## config.mk

```make
export PLATFORM = asap7
export DESIGN_NAME = ball_scheduler
export DESIGN_NICKNAME = d
export VERILOG_FILES = /design/src/rtl/ball_scheduler.sv
export SDC_FILE = /design/constraint.sdc
export NUM_CORES = 1
export LEC_CHECK = 0
export BUFFER_PORTS_ARGS = -buffer_cell BUFx3_ASAP7_75t_R
export CAP_MARGIN = 20
export CELL_PAD_IN_SITES_DETAIL_PLACEMENT = 0
export CELL_PAD_IN_SITES_GLOBAL_PLACEMENT = 1
export CORE_MARGIN = 0.5
export CORE_UTILIZATION = 49
export CORNER = WC
export CTS_BUF_LIST = BUFx16f_ASAP7_75t_R
export DETAILED_ROUTE_END_ITERATION = 12
export PLACE_DENSITY_LB_ADDON = 0.1
export SYNTH_ARGS = -nofsm -noshare
export SYNTH_HDL_FRONTEND = slang
export SYNTH_SLANG_ARGS = --single-unit
```

## constraint.sdc

```tcl
# times in ps, capacitances in fF
create_clock -name clk -period 640 [get_ports clk]
set_input_delay 32 -clock clk [delete_from_list [all_inputs] [get_ports clk]]
set_output_delay 32 -clock clk [all_outputs]
set_load 3 [all_outputs]
```

## src/rtl/ball_scheduler.sv

```systemverilog
// Frame-driven motion scheduler for a set of bouncing objects on a 256x128 playfield.
// Per-object state lives in a small register file. The host writes it through a config
// port while the block is idle. Each frame_tick starts a pass that steps one slot per
// cycle. A registered read port lets the renderer fetch position and color at any time.
module ball_scheduler #(
  parameter int NUM_OBJ = 4,
  parameter int X_MAX   = 255,
  parameter int Y_MAX   = 127,
  localparam int IDX_W  = $clog2(NUM_OBJ)
) (
  input  logic             clk,
  input  logic             rst,
  input  logic             frame_tick,
  input  logic             cfg_we,
  output logic             cfg_ready,
  input  logic [IDX_W-1:0] cfg_idx,
  input  logic [7:0]       cfg_x,
  input  logic [6:0]       cfg_y,
  input  logic             cfg_vx,
  input  logic             cfg_vy,
  input  logic [11:0]      cfg_color,
  input  logic             cfg_en,
  input  logic [IDX_W-1:0] rd_idx,
  output logic [7:0]       rd_x,
  output logic [6:0]       rd_y,
  output logic [11:0]      rd_color,
  output logic             busy,
  output logic             done,
  output logic             overrun
);

  typedef enum logic [1:0] {
    IDLE,
    UPDATE,
    DONE
  } state_e;

  localparam logic [7:0]       X_LIM    = 8'(X_MAX);
  localparam logic [6:0]       Y_LIM    = 7'(Y_MAX);
  localparam logic [IDX_W-1:0] LAST_IDX = IDX_W'(NUM_OBJ - 1);

  state_e           state_q, state_d;
  logic [IDX_W-1:0] idx_q, idx_d;
  logic             overrun_q, overrun_d;

  logic [7:0]  x_q     [NUM_OBJ];
  logic [7:0]  x_d     [NUM_OBJ];
  logic [6:0]  y_q     [NUM_OBJ];
  logic [6:0]  y_d     [NUM_OBJ];
  logic        vx_q    [NUM_OBJ];
  logic        vx_d    [NUM_OBJ];
  logic        vy_q    [NUM_OBJ];
  logic        vy_d    [NUM_OBJ];
  logic [11:0] color_q [NUM_OBJ];
  logic [11:0] color_d [NUM_OBJ];
  logic        en_q    [NUM_OBJ];
  logic        en_d    [NUM_OBJ];

  logic [7:0]  rd_x_q, rd_x_d;
  logic [6:0]  rd_y_q, rd_y_d;
  logic [11:0] rd_color_q, rd_color_d;

  logic [7:0]  cfg_x_c;
  logic [6:0]  cfg_y_c;
  logic [7:0]  step_x;
  logic [6:0]  step_y;
  logic        step_vx, step_vy;
  logic        rd_valid;

  // The widening bit keeps the compare meaningful even when the limit is the full range.
  assign cfg_x_c  = ({1'b0, cfg_x} > {1'b0, X_LIM}) ? X_LIM : cfg_x;
  assign cfg_y_c  = ({1'b0, cfg_y} > {1'b0, Y_LIM}) ? Y_LIM : cfg_y;
  assign rd_valid = (32'(rd_idx) < NUM_OBJ);

  assign cfg_ready = (state_q == IDLE);
  assign busy      = (state_q == UPDATE);
  assign done      = (state_q == DONE);
  assign overrun   = overrun_q;
  assign rd_x      = rd_x_q;
  assign rd_y      = rd_y_q;
  assign rd_color  = rd_color_q;

  // Pass sequencing: a tick in IDLE starts a pass; ticks arriving mid-pass only flag overrun.
  always_comb begin
    state_d   = state_q;
    idx_d     = idx_q;
    overrun_d = overrun_q;
    case (state_q)
      IDLE: begin
        if (frame_tick) begin
          state_d = UPDATE;
          idx_d   = '0;
        end
      end
      UPDATE: begin
        if (idx_q == LAST_IDX) begin
          state_d = DONE;
          idx_d   = '0;
        end else begin
          idx_d = idx_q + 1'b1;
        end
        if (frame_tick) overrun_d = 1'b1;
      end
      DONE: begin
        state_d = IDLE;
        if (frame_tick) overrun_d = 1'b1;
      end
      default: begin
        state_d = IDLE;
        idx_d   = '0;
      end
    endcase
  end

  // Bounce rule for the slot under idx: move one step, reflecting off either wall without wrapping.
  always_comb begin
    step_x  = x_q[idx_q];
    step_vx = vx_q[idx_q];
    step_y  = y_q[idx_q];
    step_vy = vy_q[idx_q];
    if (vx_q[idx_q]) begin
      if (x_q[idx_q] < X_LIM) begin
        step_x = x_q[idx_q] + 8'd1;
      end else begin
        step_x  = X_LIM - 8'd1;
        step_vx = 1'b0;
      end
    end else begin
      if (x_q[idx_q] != 8'd0) begin
        step_x = x_q[idx_q] - 8'd1;
      end else begin
        step_x  = 8'd1;
        step_vx = 1'b1;
      end
    end
    if (vy_q[idx_q]) begin
      if (y_q[idx_q] < Y_LIM) begin
        step_y = y_q[idx_q] + 7'd1;
      end else begin
        step_y  = Y_LIM - 7'd1;
        step_vy = 1'b0;
      end
    end else begin
      if (y_q[idx_q] != 7'd0) begin
        step_y = y_q[idx_q] - 7'd1;
      end else begin
        step_y  = 7'd1;
        step_vy = 1'b1;
      end
    end
  end

  // Register file update: host writes only in IDLE, the pass steps one enabled slot per cycle.
  always_comb begin
    x_d     = x_q;
    y_d     = y_q;
    vx_d    = vx_q;
    vy_d    = vy_q;
    color_d = color_q;
    en_d    = en_q;
    if ((state_q == IDLE) && cfg_we) begin
      x_d[cfg_idx]     = cfg_x_c;
      y_d[cfg_idx]     = cfg_y_c;
      vx_d[cfg_idx]    = cfg_vx;
      vy_d[cfg_idx]    = cfg_vy;
      color_d[cfg_idx] = cfg_color;
      en_d[cfg_idx]    = cfg_en;
    end
    if ((state_q == UPDATE) && en_q[idx_q]) begin
      x_d[idx_q]     = step_x;
      y_d[idx_q]     = step_y;
      vx_d[idx_q]    = step_vx;
      vy_d[idx_q]    = step_vy;
      color_d[idx_q] = color_q[idx_q] + 12'd1;
    end
  end

  // Renderer read port: look up the addressed slot; out-of-range addresses read as zero.
  always_comb begin
    rd_x_d     = '0;
    rd_y_d     = '0;
    rd_color_d = '0;
    if (rd_valid) begin
      rd_x_d     = x_q[rd_idx];
      rd_y_d     = y_q[rd_idx];
      rd_color_d = color_q[rd_idx];
    end
  end

  // State, register file and read-port flops; reset also aborts any pass in flight.
  always_ff @(posedge clk) begin
    if (rst) begin
      state_q    <= IDLE;
      idx_q      <= '0;
      overrun_q  <= 1'b0;
      rd_x_q     <= '0;
      rd_y_q     <= '0;
      rd_color_q <= '0;
      for (int i = 0; i < NUM_OBJ; i++) begin
        x_q[i]     <= 8'd1;
        y_q[i]     <= 7'd1;
        vx_q[i]    <= 1'b1;
        vy_q[i]    <= 1'b1;
        color_q[i] <= 12'd0;
        en_q[i]    <= 1'b1;
      end
    end else begin
      state_q    <= state_d;
      idx_q      <= idx_d;
      overrun_q  <= overrun_d;
      rd_x_q     <= rd_x_d;
      rd_y_q     <= rd_y_d;
      rd_color_q <= rd_color_d;
      x_q        <= x_d;
      y_q        <= y_d;
      vx_q       <= vx_d;
      vy_q       <= vy_d;
      color_q    <= color_d;
      en_q       <= en_d;
    end
  end

endmodule

```

==> results of run 1 <==
[worst register-to-register path, stage by stage, from the launching register on]
cell and delay, ps:
DFFHQNx3 118, BUFx5 74, OA211x2 74, AO21x1 76, OR4x1 87, OR3x1 48
OA211x2 63, OA211x2 52
[kinds of logic (layout without fill, tap and decap cells)]
family                 Yosys count  in the layout  synth area share
AND/OR/NAND/NOR                419            419             0.246
buffers and inverters          300            286             0.124
flip-flops                     152            152             0.291
XOR/XNOR                        16             16            0.0169
AO/OA/AOI/OAI                  422            422             0.322
[area by class of cell]
type	instances	area share
Sequential cell	152	0.275
Tap cell	130	0.0235
Clock buffer	21	0.0418
Clock inverter	11	0.00715
Multi-Input combinational cell	857	0.552
Timing Repair Buffer	109	0.0604
Inverter	145	0.0398
[final timing paths]
kind | from | endpoint | cells after the start
hold reg to reg | x_q[24]$_SDFF_PP1_ | x_q[24]$_SDFF_PP1_ | 1
setup reg to reg | idx_q[0]$_SDFFE_PP0P_ | x_q[28]$_SDFF_PP0_ | 7
setup / recovery | idx_q[0]$_SDFFE_PP0P_ | x_q[28]$_SDFF_PP0_ | 7
hold / removal | frame_tick | state_q[0]$_SDFFE_PP0P_ | 3
[through the flow]
stage | worst slack, ps | cells | hold slack [ps] | power, mW | utilization
floorplan | 68.5 | 1309 | 70.1 | 0.394 | -
global placement | 54.6 | 1393 | 84.3 | 0.414 | 0.498
detailed placement | 48.7 | 1393 | 86.2 | 0.414 | 0.498
CTS | 39.1 | 1425 | 4.18 | 0.699 | 0.523
global route | 21.4 | 1425 | 5.58 | 0.715 | 0.523
finish | 36.0 | 1425 | 9.98 | 0.699 | 0.523
[sequential cells by signal (all words and copies together), names as in the netlist]
register / flops
rd_x: 8
vy_q: 4
state_q: 2
x_q: 32
en_q: 4
color_q: 48
rd_color: 12
overrun: 1
idx_q: 2
y_q: 28
rd_y: 7
vx_q: 4
[power by group through the flow]
stage / Combinational [mW] / Sequential (mW) / Clock, mW
after floorplan: 0.138 / 0.255 / 0
after global placement: 0.157 / 0.257 / 0
after detailed placement: 0.157 / 0.257 / 0
after CTS: 0.158 / 0.251 / 0.290
after global routing: 0.166 / 0.251 / 0.298
final: 0.159 / 0.251 / 0.289
[metal layers]
| metal | up-vias | part of all wire | track usage |
|---|---|---|---|
| M5 | 2 | 0.012 | 0.0219 |
| M2 | 6551 | 0.42 | 0.345 |
| M7 | - | 0.00026 | 0 |
| M1 | 4469 | - | - |
| M3 | 697 | 0.48 | 0.272 |
| M4 | 69 | 0.093 | 0.0270 |
| M6 | 2 | 0 | 0 |
[cells in the final DEF (no fill, tap or decap), types with 6 or more instances in the layout]
master      n
OA211x2   199
NAND2x1   176
DFFHQNx1  150
INVx1     143
AO21x1     76
OA21x2     70
BUFx3      70
AND3x1     60
NOR2x1     56
OR3x1      39
AND2x2     35
AOI211x1   32
BUFx2      26
OR2x2      25
BUFx16f    21
AO221x1    16
XNOR2x2    11
AND4x1      9
AO32x1      9
BUFx6f      7
OR4x1       6
OR5x1       6
[cells in the mapped netlist (all sizes together)]
| library cell | count | share of area |
|---|---|---|
| OR3 | 39 | 0.022 |
| OA211 | 199 | 0.15 |
| AOI21 | 2 | 0.0015 |
| XOR2 | 5 | 0.0053 |
| INV | 145 | 0.042 |
| AND2 | 35 | 0.020 |
| NOR3 | 2 | 0.0021 |
| AO21 | 76 | 0.044 |
| OR4 | 6 | 0.0040 |
| OA22 | 2 | 0.0019 |
| OA222 | 3 | 0.0035 |
| XNOR2 | 11 | 0.012 |
| DFFHQN | 152 | 0.29 |
| AND3 | 60 | 0.035 |
| NAND3 | 1 | 0.0011 |
| AO31 | 2 | 0.0031 |
| AND5 | 4 | 0.0031 |
| NOR2 | 56 | 0.032 |
| AOI211 | 32 | 0.037 |
| NAND2 | 176 | 0.10 |
| AO221 | 16 | 0.015 |
| OR2 | 25 | 0.014 |
| OA21 | 70 | 0.047 |
| OAI21 | 5 | 0.0038 |
| AOI221 | 1 | 0.0013 |
| AO22 | 2 | 0.0017 |
| BUF | 155 | 0.082 |
| AND4 | 9 | 0.0060 |
| AO32 | 9 | 0.0069 |
| OR5 | 6 | 0.0046 |
| OAI22 | 3 | 0.0029 |
==> impl_results.md, run 1 <==
- Clk network pwr share: 0.414
- CP cell instances: BUFx5 -> OA211x2 -> AO21x1 -> OR4x1 -> OR3x1 -> OA211x2 -> OA211x2
- Initial core utilization: 0.494
- M2 WL: ~1.6 mm
- Final net count: ~1300
- Area occupied by multi-input gates: 88.9 um2
- DP Wirelength: 2.45 mm
- Register share of total power: 0.359
- Crit path max fanout: 30
- Slew headroom: 0.214
- Root buffer cell: BUFx16f
- Seq/Total Area, Yosys: 0.291
- Synth Net Count: 1347
- Total GRT Usage: 0.137
- Max-slew violation count: 0
- Die width: 18.6 um
- CP max stage cell: DFFHQNx3
- Combinational Power Share: 0.227
- Total CTS buffers: 17
- Post CTS Setup Buffer Count: 0
- Worst EP required: approximately 700 ps
- Ratio of cells with drive above 1 in the final layout: 0.384
- Setup total negative slack: 0 ps
- Final wirelength: 3.90 mm
- Switch share: 0.284
- Final Cell Area: 161 um2
- Final period utilization: 0.944
- DRT Pass-1 Iters: 4
- Std cell rows: 65
- Crit path max-delay family: compound AO/OA/AOI/OAI gates
- Max Clock Skew: 8.45 ps
- RSZ-0062 raised after global routing: no
- Crit path time final: 604 ps
- Core region area: between 300 and 400 um2
- Sequential cell area: between 40 and 50 um2
- Grt total ovfl: 0
- WS Path Type: reg2reg
- Vias in the first global route: 10400
- Worst-case clock buffer depth: 2
- Initial DRC count: about 310
- Power density over cell area: about 4300 mW/mm2
- Drt wl/cell: 2.73 um
- Pin count of the biggest net entering global routing: 73
- Fillers: 1679
- FF-to-FF setup slack: ~36 ps
- Startpoint types: register
- Syn_area_per_cell: 0.116 um2
- First-pass GRT wire length: 5.81 mm
- Sink Count: 152
- CTS Hold Bufs: 0
- Crit. End Element: register
- Die Ht: 18.6 um
- Via Count: 11800
- Mapped Cells: around 1300
- RePlAce Congestion: 0.574
- Die footprint: 347 um2
- Status: finished clean
- Int Power: 0.498 mW
- FF+latch count, synth: 152
- MaxCap Viol Count: 0
- CP Buf/Inv Count: 1
- Slew @ Worst Pin: 252 ps
- Clock H-tree levels: 4
- Antenna Diode Count: 0
- Cell mode on critical path: OA211x2
- Syn Std Cell Area: around 150 um2
- WP data arrival: approximately 680 ps
- CTS tree: done
- NetSw: 0.198 mW
- Post-Place Cell Area: 153 um2
- # DRC: 0
- Reg clk slew, reported paths: 17 ps
- Area grow syn2layout: 5.96%
- CTS resizes: 0
- I/O pins: 69
- Worst-skew pair later-pin latency: 85 ps
- Unique masters post-synth: 35
- Buffers added on ports: 68
- Hold Crit Class: in2reg
- Detail Route M4 WL: 364 um
- VDD IR max: 2.75 mV
- Yosys warns: 1
- Final setup fails: 0
- Detail Route M3 WL: 1.87 mm
- Critical Path Max Stage Delay: 118 ps
- Vias/cell: ~8.3
- Antenna-violating nets left: 0
- Highest clock rate: 1660 MHz
- Final hold violations: 0
- Leak: 2110 nW
No activity file was read; power rests on OpenSTA's default activity.
==> inputs of run 2 (changes only) <==
- PLACE_DENSITY: unset -> 0.82
- PLACE_DENSITY_LB_ADDON: 0.1 -> unset
==> impl_results.md, run 2 (synthesized netlist as in run 1, its figures left out) <==
- Worst hold stages: 3 (unchanged)
- Root buffer cell: BUFx16f (unchanged)
- Total CTS buffers: 17 (unchanged)
- Vias in the first global route: 10100 (was 10400)
- Std cell rows: 65 (unchanged)
- Worst-case clock buffer depth: 2 (unchanged)
- Slew headroom: 0.165 (was 0.214)
- First-pass GRT wire length: 5.46 mm (was 5.81 mm)
- Reg clk slew, reported paths: 21 ps (was 17 ps)
- Slew @ Worst Pin: 267 ps (was 252 ps)
- CTS tree: done (unchanged)
- Highest clock rate: 1650 MHz (was 1660 MHz)
- RR Startpoint: idx_q[0]$_SDFFE_PP0P_ (unchanged)
- Origin of the worst min-delay path: frame_tick (unchanged)
- Tot Pwr: 0.690 mW (was 0.699 mW)
- Final setup fails: 0 (unchanged)
- WP data arrival: 678 ps (was 676 ps)
- Clock H-tree levels: 4 (unchanged)
- I/O pins: 69 (unchanged)
- Drt wl/cell: 2.58 um (was 2.73 um)
- Max-slew violation count: 0 (unchanged)
- Initial core utilization: 0.494 (unchanged)
- Vias/cell: 8.38 (was 8.27)
- Ratio of cells with drive above 1 in the final layout: 0.385 (was 0.384)
- Final core occ: 0.522 (was 0.523)
- Core region area: 308 um2 (unchanged)
- Top flop regs: color_q x48, x_q x32, y_q x28 (unchanged)
- MaxCap Viol Count: 0 (unchanged)
- Worst-skew pair later-pin latency: 86 ps (was 85 ps)
- Initial DRC count: 374 (was 311)
- Setup total negative slack: 0 ps (unchanged)
- WS Path Type: reg2reg (unchanged)
- Die footprint: 347 um2 (unchanged)
- Max Clock Skew: 9.16 ps (was 8.45 ps)
- Startpoint types: register (unchanged)
- Final net count: 1321 (was 1320)
- Total GRT Usage: 0.128 (was 0.137)
- Worst R2R Path Depth: 9 (was 7)
- Crit path time final: 604 ps (about the same)
- Pin count of the biggest net entering global routing: 78 (was 73)
- VDD IR max: 2.64 mV (was 2.75 mV)
- Area grow syn2layout: 5.77% (was 5.96%)
- Grt total ovfl: 0 (unchanged)
- FF-to-FF setup slack: 36 ps (about the same)
- Via Count: 12000 (was 11800)
- Post CTS Setup Buffer Count: 0 (unchanged)
- Hold Crit Class: in2reg (unchanged)
- Most common cell after layout, fill and taps aside: OA211x2 (unchanged)
- CTS Hold Bufs: 0 (unchanged)
- RSZ-0062 raised after global routing: no (unchanged)
- Final wirelength: 3.68 mm (was 3.90 mm)
- Crit. End Element: register (unchanged)
- RePlAce Congestion: 0.570 (was 0.574)
- Sink Count: 152 (unchanged)
- Die width: 18.6 um (unchanged)
- Number of flip-flops in the largest register: 48 (unchanged)
- Critical R2R Capture: color_q[35]$_SDFF_PP0_ (was x_q[28]$_SDFF_PP0_)
- Leak: 2090 nW (was 2110 nW)
- Largest Register: color_q (unchanged)
- Antenna Diode Count: 0 (unchanged)
- Crit path max fanout: 46 (was 30)
- Die Ht: 18.6 um (unchanged)
- Commonest non-fill, non-tap cells in the layout: OA211x2 (199), NAND2x1 (176), DFFHQNx1 (150) (unchanged)
- # DRC: 0 (unchanged)
- DRT Pass-1 Iters: 4 (unchanged)
- Fillers: 1619 (was 1679)
- Status: finished clean (unchanged)
- Final period utilization: 0.944 (about the same)
- Antenna-violating nets left: 0 (unchanged)
- Power density over cell area: 4290 mW/mm2 (was 4340 mW/mm2)
- Final hold violations: 0 (unchanged)
- DP Wirelength: 2.36 mm (was 2.45 mm)
- CTS resizes: 0 (unchanged)
- Worst EP required: 714 ps (was 712 ps)
- Worst hold path endpoint: state_q[0]$_SDFFE_PP0P_ (unchanged)
- Buffers added on ports: 68 (unchanged)
run 2: cell count changes in the layout (fill, tap and decap cells not counted):
cell / previous run / this run
INVx3: 3 / 2
INVx2: 4 / 3
BUFx16f: 21 / 19
BUFx2: 26 / 29
BUFx5: 5 / 4
INVx1: 143 / 142
BUFx6f: 7 / 6
INVx5: 3 / 4
INVx6: 1 / 5
run 2: power by group:
| part | switching, mW | total [mW] | internal (mW) |
|---|---|---|---|
| Clock | 0.112 | 0.281 | 0.169 |
| Combinational | 0.0819 | 0.158 | 0.0748 |
| Sequential | 0.00882 | 0.251 | 0.241 |
run 2: layer usage:
metal / routed length [um] / share of wire / GRT usage / vias to the layer above
M7: 0 / 0 / 0 / -
M6: 0 / 0 / 0 / 0
M5: 47 / 0.013 / 0.0192 / 0
M4: 439 / 0.12 / 0.0281 / 67
M3: 1800 / 0.49 / 0.255 / 824
M2: 1400 / 0.38 / 0.317 / 6591
M1: - / - / - / 4471
run 2: layout make-up:
cell class                      count  area, um2  share of cell area
Timing Repair Buffer              110       9.68              0.0602
Clock inverter                     13       1.55             0.00961
Sequential cell                   152       44.4               0.276
Tap cell                          130       3.79              0.0236
Clock buffer                       19       6.09              0.0379
Inverter                          145       6.42              0.0399
Multi-Input combinational cell    857       88.9               0.553
run 2: worst max path at each step:
stage | startpoint | to | slack, ps | cells after the start
after floorplan | idx_q[1]$_SDFFE_PP0P_ | x_q[28]$_SDFF_PP0_ | 69 | 9
after global placement | idx_q[0]$_SDFFE_PP0P_ | color_q[11]$_SDFF_PP0_ | 53 | 9
after detailed placement | idx_q[0]$_SDFFE_PP0P_ | y_q[19]$_SDFF_PP0_ | 48 | 7
after CTS | idx_q[0]$_SDFFE_PP0P_ | color_q[35]$_SDFF_PP0_ | 38 | 9
after global routing | idx_q[0]$_SDFFE_PP0P_ | color_q[35]$_SDFF_PP0_ | 23 | 9
final | idx_q[0]$_SDFFE_PP0P_ | color_q[35]$_SDFF_PP0_ | 36 | 9
run 2: stage by stage:
| step | hold WS [ps] | setup slack [ps] | instances | instance area, um2 |
|---|---|---|---|---|
| floorplan | 70.1 | 68.5 | 1309 | 152 |
| global placement | 85.5 | 53.3 | 1394 | 153 |
| detailed placement | 85.9 | 48.0 | 1394 | 153 |
| CTS | 6.50 | 37.7 | 1426 | 161 |
| global route | 6.18 | 23.0 | 1426 | 161 |
| finish | 7.86 | 35.7 | 1426 | 161 |
run 2: critical path, cell delays in order (launching register included):
cell and delay (ps):
DFFHQNx3 121, BUFx6f 64, BUFx2 72, NAND2x1 24, OA211x2 41, AO21x1 33
AND5x1 71, AND2x2 45, XNOR2x2 61, OA211x2 50
==> inputs of run 3 (changes only) <==
- CTS_BUF_LIST: BUFx16f_ASAP7_75t_R -> unset
==> impl_results.md, run 3 (synthesized netlist as in run 1, its figures left out) <==
- Leak: 2090 nW (about the same)
- Commonest non-fill, non-tap cells in the layout: OA211x2 (199), NAND2x1 (176), DFFHQNx1 (150) (unchanged)
- Ratio of cells with drive above 1 in the final layout: 0.405 (was 0.385)
- Slew headroom: 0.162 (was 0.165)
- I/O pins: 69 (unchanged)
- Worst-skew pair later-pin latency: 130 ps (was 86 ps)
- Final setup fails: 0 (unchanged)
- Total GRT Usage: 0.129 (was 0.128)
- Vias in the first global route: 10300 (was 10100)
- Final hold violations: 0 (unchanged)
- CTS Hold Bufs: 39 (was 0)
- Worst slack, placed: 48.0 ps (unchanged)
- Crit. End Element: register (unchanged)
- Largest Register: color_q (unchanged)
- Highest clock rate: 1650 MHz (about the same)
- Initial DRC count: 377 (was 374)
- Worst EP required: 758 ps (was 714 ps)
- Final net count: 1365 (was 1321)
- Reg clk slew, reported paths: 28 ps (was 21 ps)
- Max-slew violation count: 0 (unchanged)
- Die footprint: 347 um2 (unchanged)
- CTS tree: done (unchanged)
- Final period utilization: 0.945 (was 0.944)
- Crit path max fanout: 46 (unchanged)
- Final core occ: 0.527 (was 0.522)
- Detail Route M3 WL: 1.81 mm (was 1.80 mm)
- RSZ-0062 raised after global routing: no (unchanged)
- Crit path time final: 605 ps (was 604 ps)
- WP data arrival: 723 ps (was 678 ps)
- Post-Place Cell Area: 153 um2 (unchanged)
- Clock H-tree levels: 4 (unchanged)
- Post CTS Setup Buffer Count: 0 (unchanged)
- Initial core utilization: 0.494 (unchanged)
- Final wirelength: 3.71 mm (was 3.68 mm)
- Detail Route M4 WL: 457 um (was 439 um)
- Top flop regs: color_q x48, x_q x32, y_q x28 (unchanged)
- Std cell rows: 65 (unchanged)
- Final Cell Area: 162 um2 (was 161 um2)
- Antenna-violating nets left: 0 (unchanged)
- Pin count of the biggest net entering global routing: 78 (unchanged)
- Fillers: 1637 (was 1619)
- MaxCap Viol Count: 0 (unchanged)
- Power density over cell area: 3910 mW/mm2 (was 4290 mW/mm2)
- Final worst slack: 34.9 ps (was 35.7 ps)
- Sink Count: 152 (unchanged)
- # DRC: 0 (unchanged)
- Total CTS buffers: 17 (unchanged)
- CTS resizes: 0 (unchanged)
- Status: finished clean (unchanged)
- Max Clock Skew: 9.99 ps (was 9.16 ps)
- Slew @ Worst Pin: 268 ps (was 267 ps)
- Startpoint types: register (unchanged)
- Hold slack: 6.57 ps (was 7.86 ps)
- Hold Crit Class: in2reg (unchanged)
- Setup total negative slack: 0 ps (unchanged)
- Core region area: 308 um2 (unchanged)
- Area grow syn2layout: 6.70% (was 5.77%)
- Number of flip-flops in the largest register: 48 (unchanged)
- Via Count: 12100 (was 12000)
- Worst-case clock buffer depth: 2 (unchanged)
- Drt wl/cell: 2.52 um (was 2.58 um)
- RePlAce Congestion: 0.570 (unchanged)
- Buffers added on ports: 68 (unchanged)
- DRT Pass-1 Iters: 4 (unchanged)
- Most common cell after layout, fill and taps aside: OA211x2 (unchanged)
- DR top layer: M5 (unchanged)
- VDD IR max: 1.68 mV (was 2.64 mV)
- M2 WL: 1.39 mm (was 1.40 mm)
- Grt total ovfl: 0 (unchanged)
- Vias/cell: 8.26 (was 8.38)
- Antenna Diode Count: 0 (unchanged)
- Root buffer cell: BUFx4 (was BUFx16f)
- WS Path Type: reg2reg (unchanged)
- Die Ht: 18.6 um (unchanged)
- First-pass GRT wire length: 5.51 mm (was 5.46 mm)
- Die width: 18.6 um (unchanged)
- DP Wirelength: 2.36 mm (unchanged)
## run 3: routing by layer
metal  vias to the layer above  GRT usage
M1                        4559          -
M2                        6599      0.317
M3                         917      0.261
M4                          71     0.0272
M5                           0     0.0197
M6                           0          0
M7                           -          0
## run 3: final timing paths
check	slack [ps]	depth (start not counted)	end	from
worst max-delay path	35	9	color_q[11]$_SDFF_PP0_	idx_q[0]$_SDFFE_PP0P_
worst min-delay path	7	5	color_q[10]$_SDFF_PP0_	cfg_color[10]
worst max register to register	35	9	color_q[11]$_SDFF_PP0_	idx_q[0]$_SDFFE_PP0P_
worst min register to register	85	1	x_q[24]$_SDFF_PP1_	x_q[24]$_SDFF_PP1_
## run 3: through the flow
step	power, mW	std cells
floorplan	0.394	1309
global placement	0.413	1394
detailed placement	0.413	1394
CTS	0.634	1465
global route	0.650	1470
finish	0.635	1470
## run 3: power by group
group          switching, mW  internal (mW)
Clock                  0.101          0.123
Sequential           0.00881          0.240
Combinational         0.0828         0.0774
## run 3: cell type report
class                           instances  area (um2)  area share
Multi-Input combinational cell        857        88.9       0.548
Sequential cell                       152        44.4       0.273
Timing Repair Buffer                  154        12.9      0.0794
Inverter                              145        6.42      0.0395
Clock buffer                           20        4.36      0.0269
Tap cell                              130        3.79      0.0234
Clock inverter                         12        1.49     0.00917
## run 3: critical path, cell delays in order, from the launching register on
cell and delay (ps):
DFFHQNx3 123, BUFx6f 65, BUFx2 72, NAND2x1 23, OA211x2 41, AO21x1 33
AND5x1 71, AND2x2 46, XNOR2x2 62, OA211x2 50
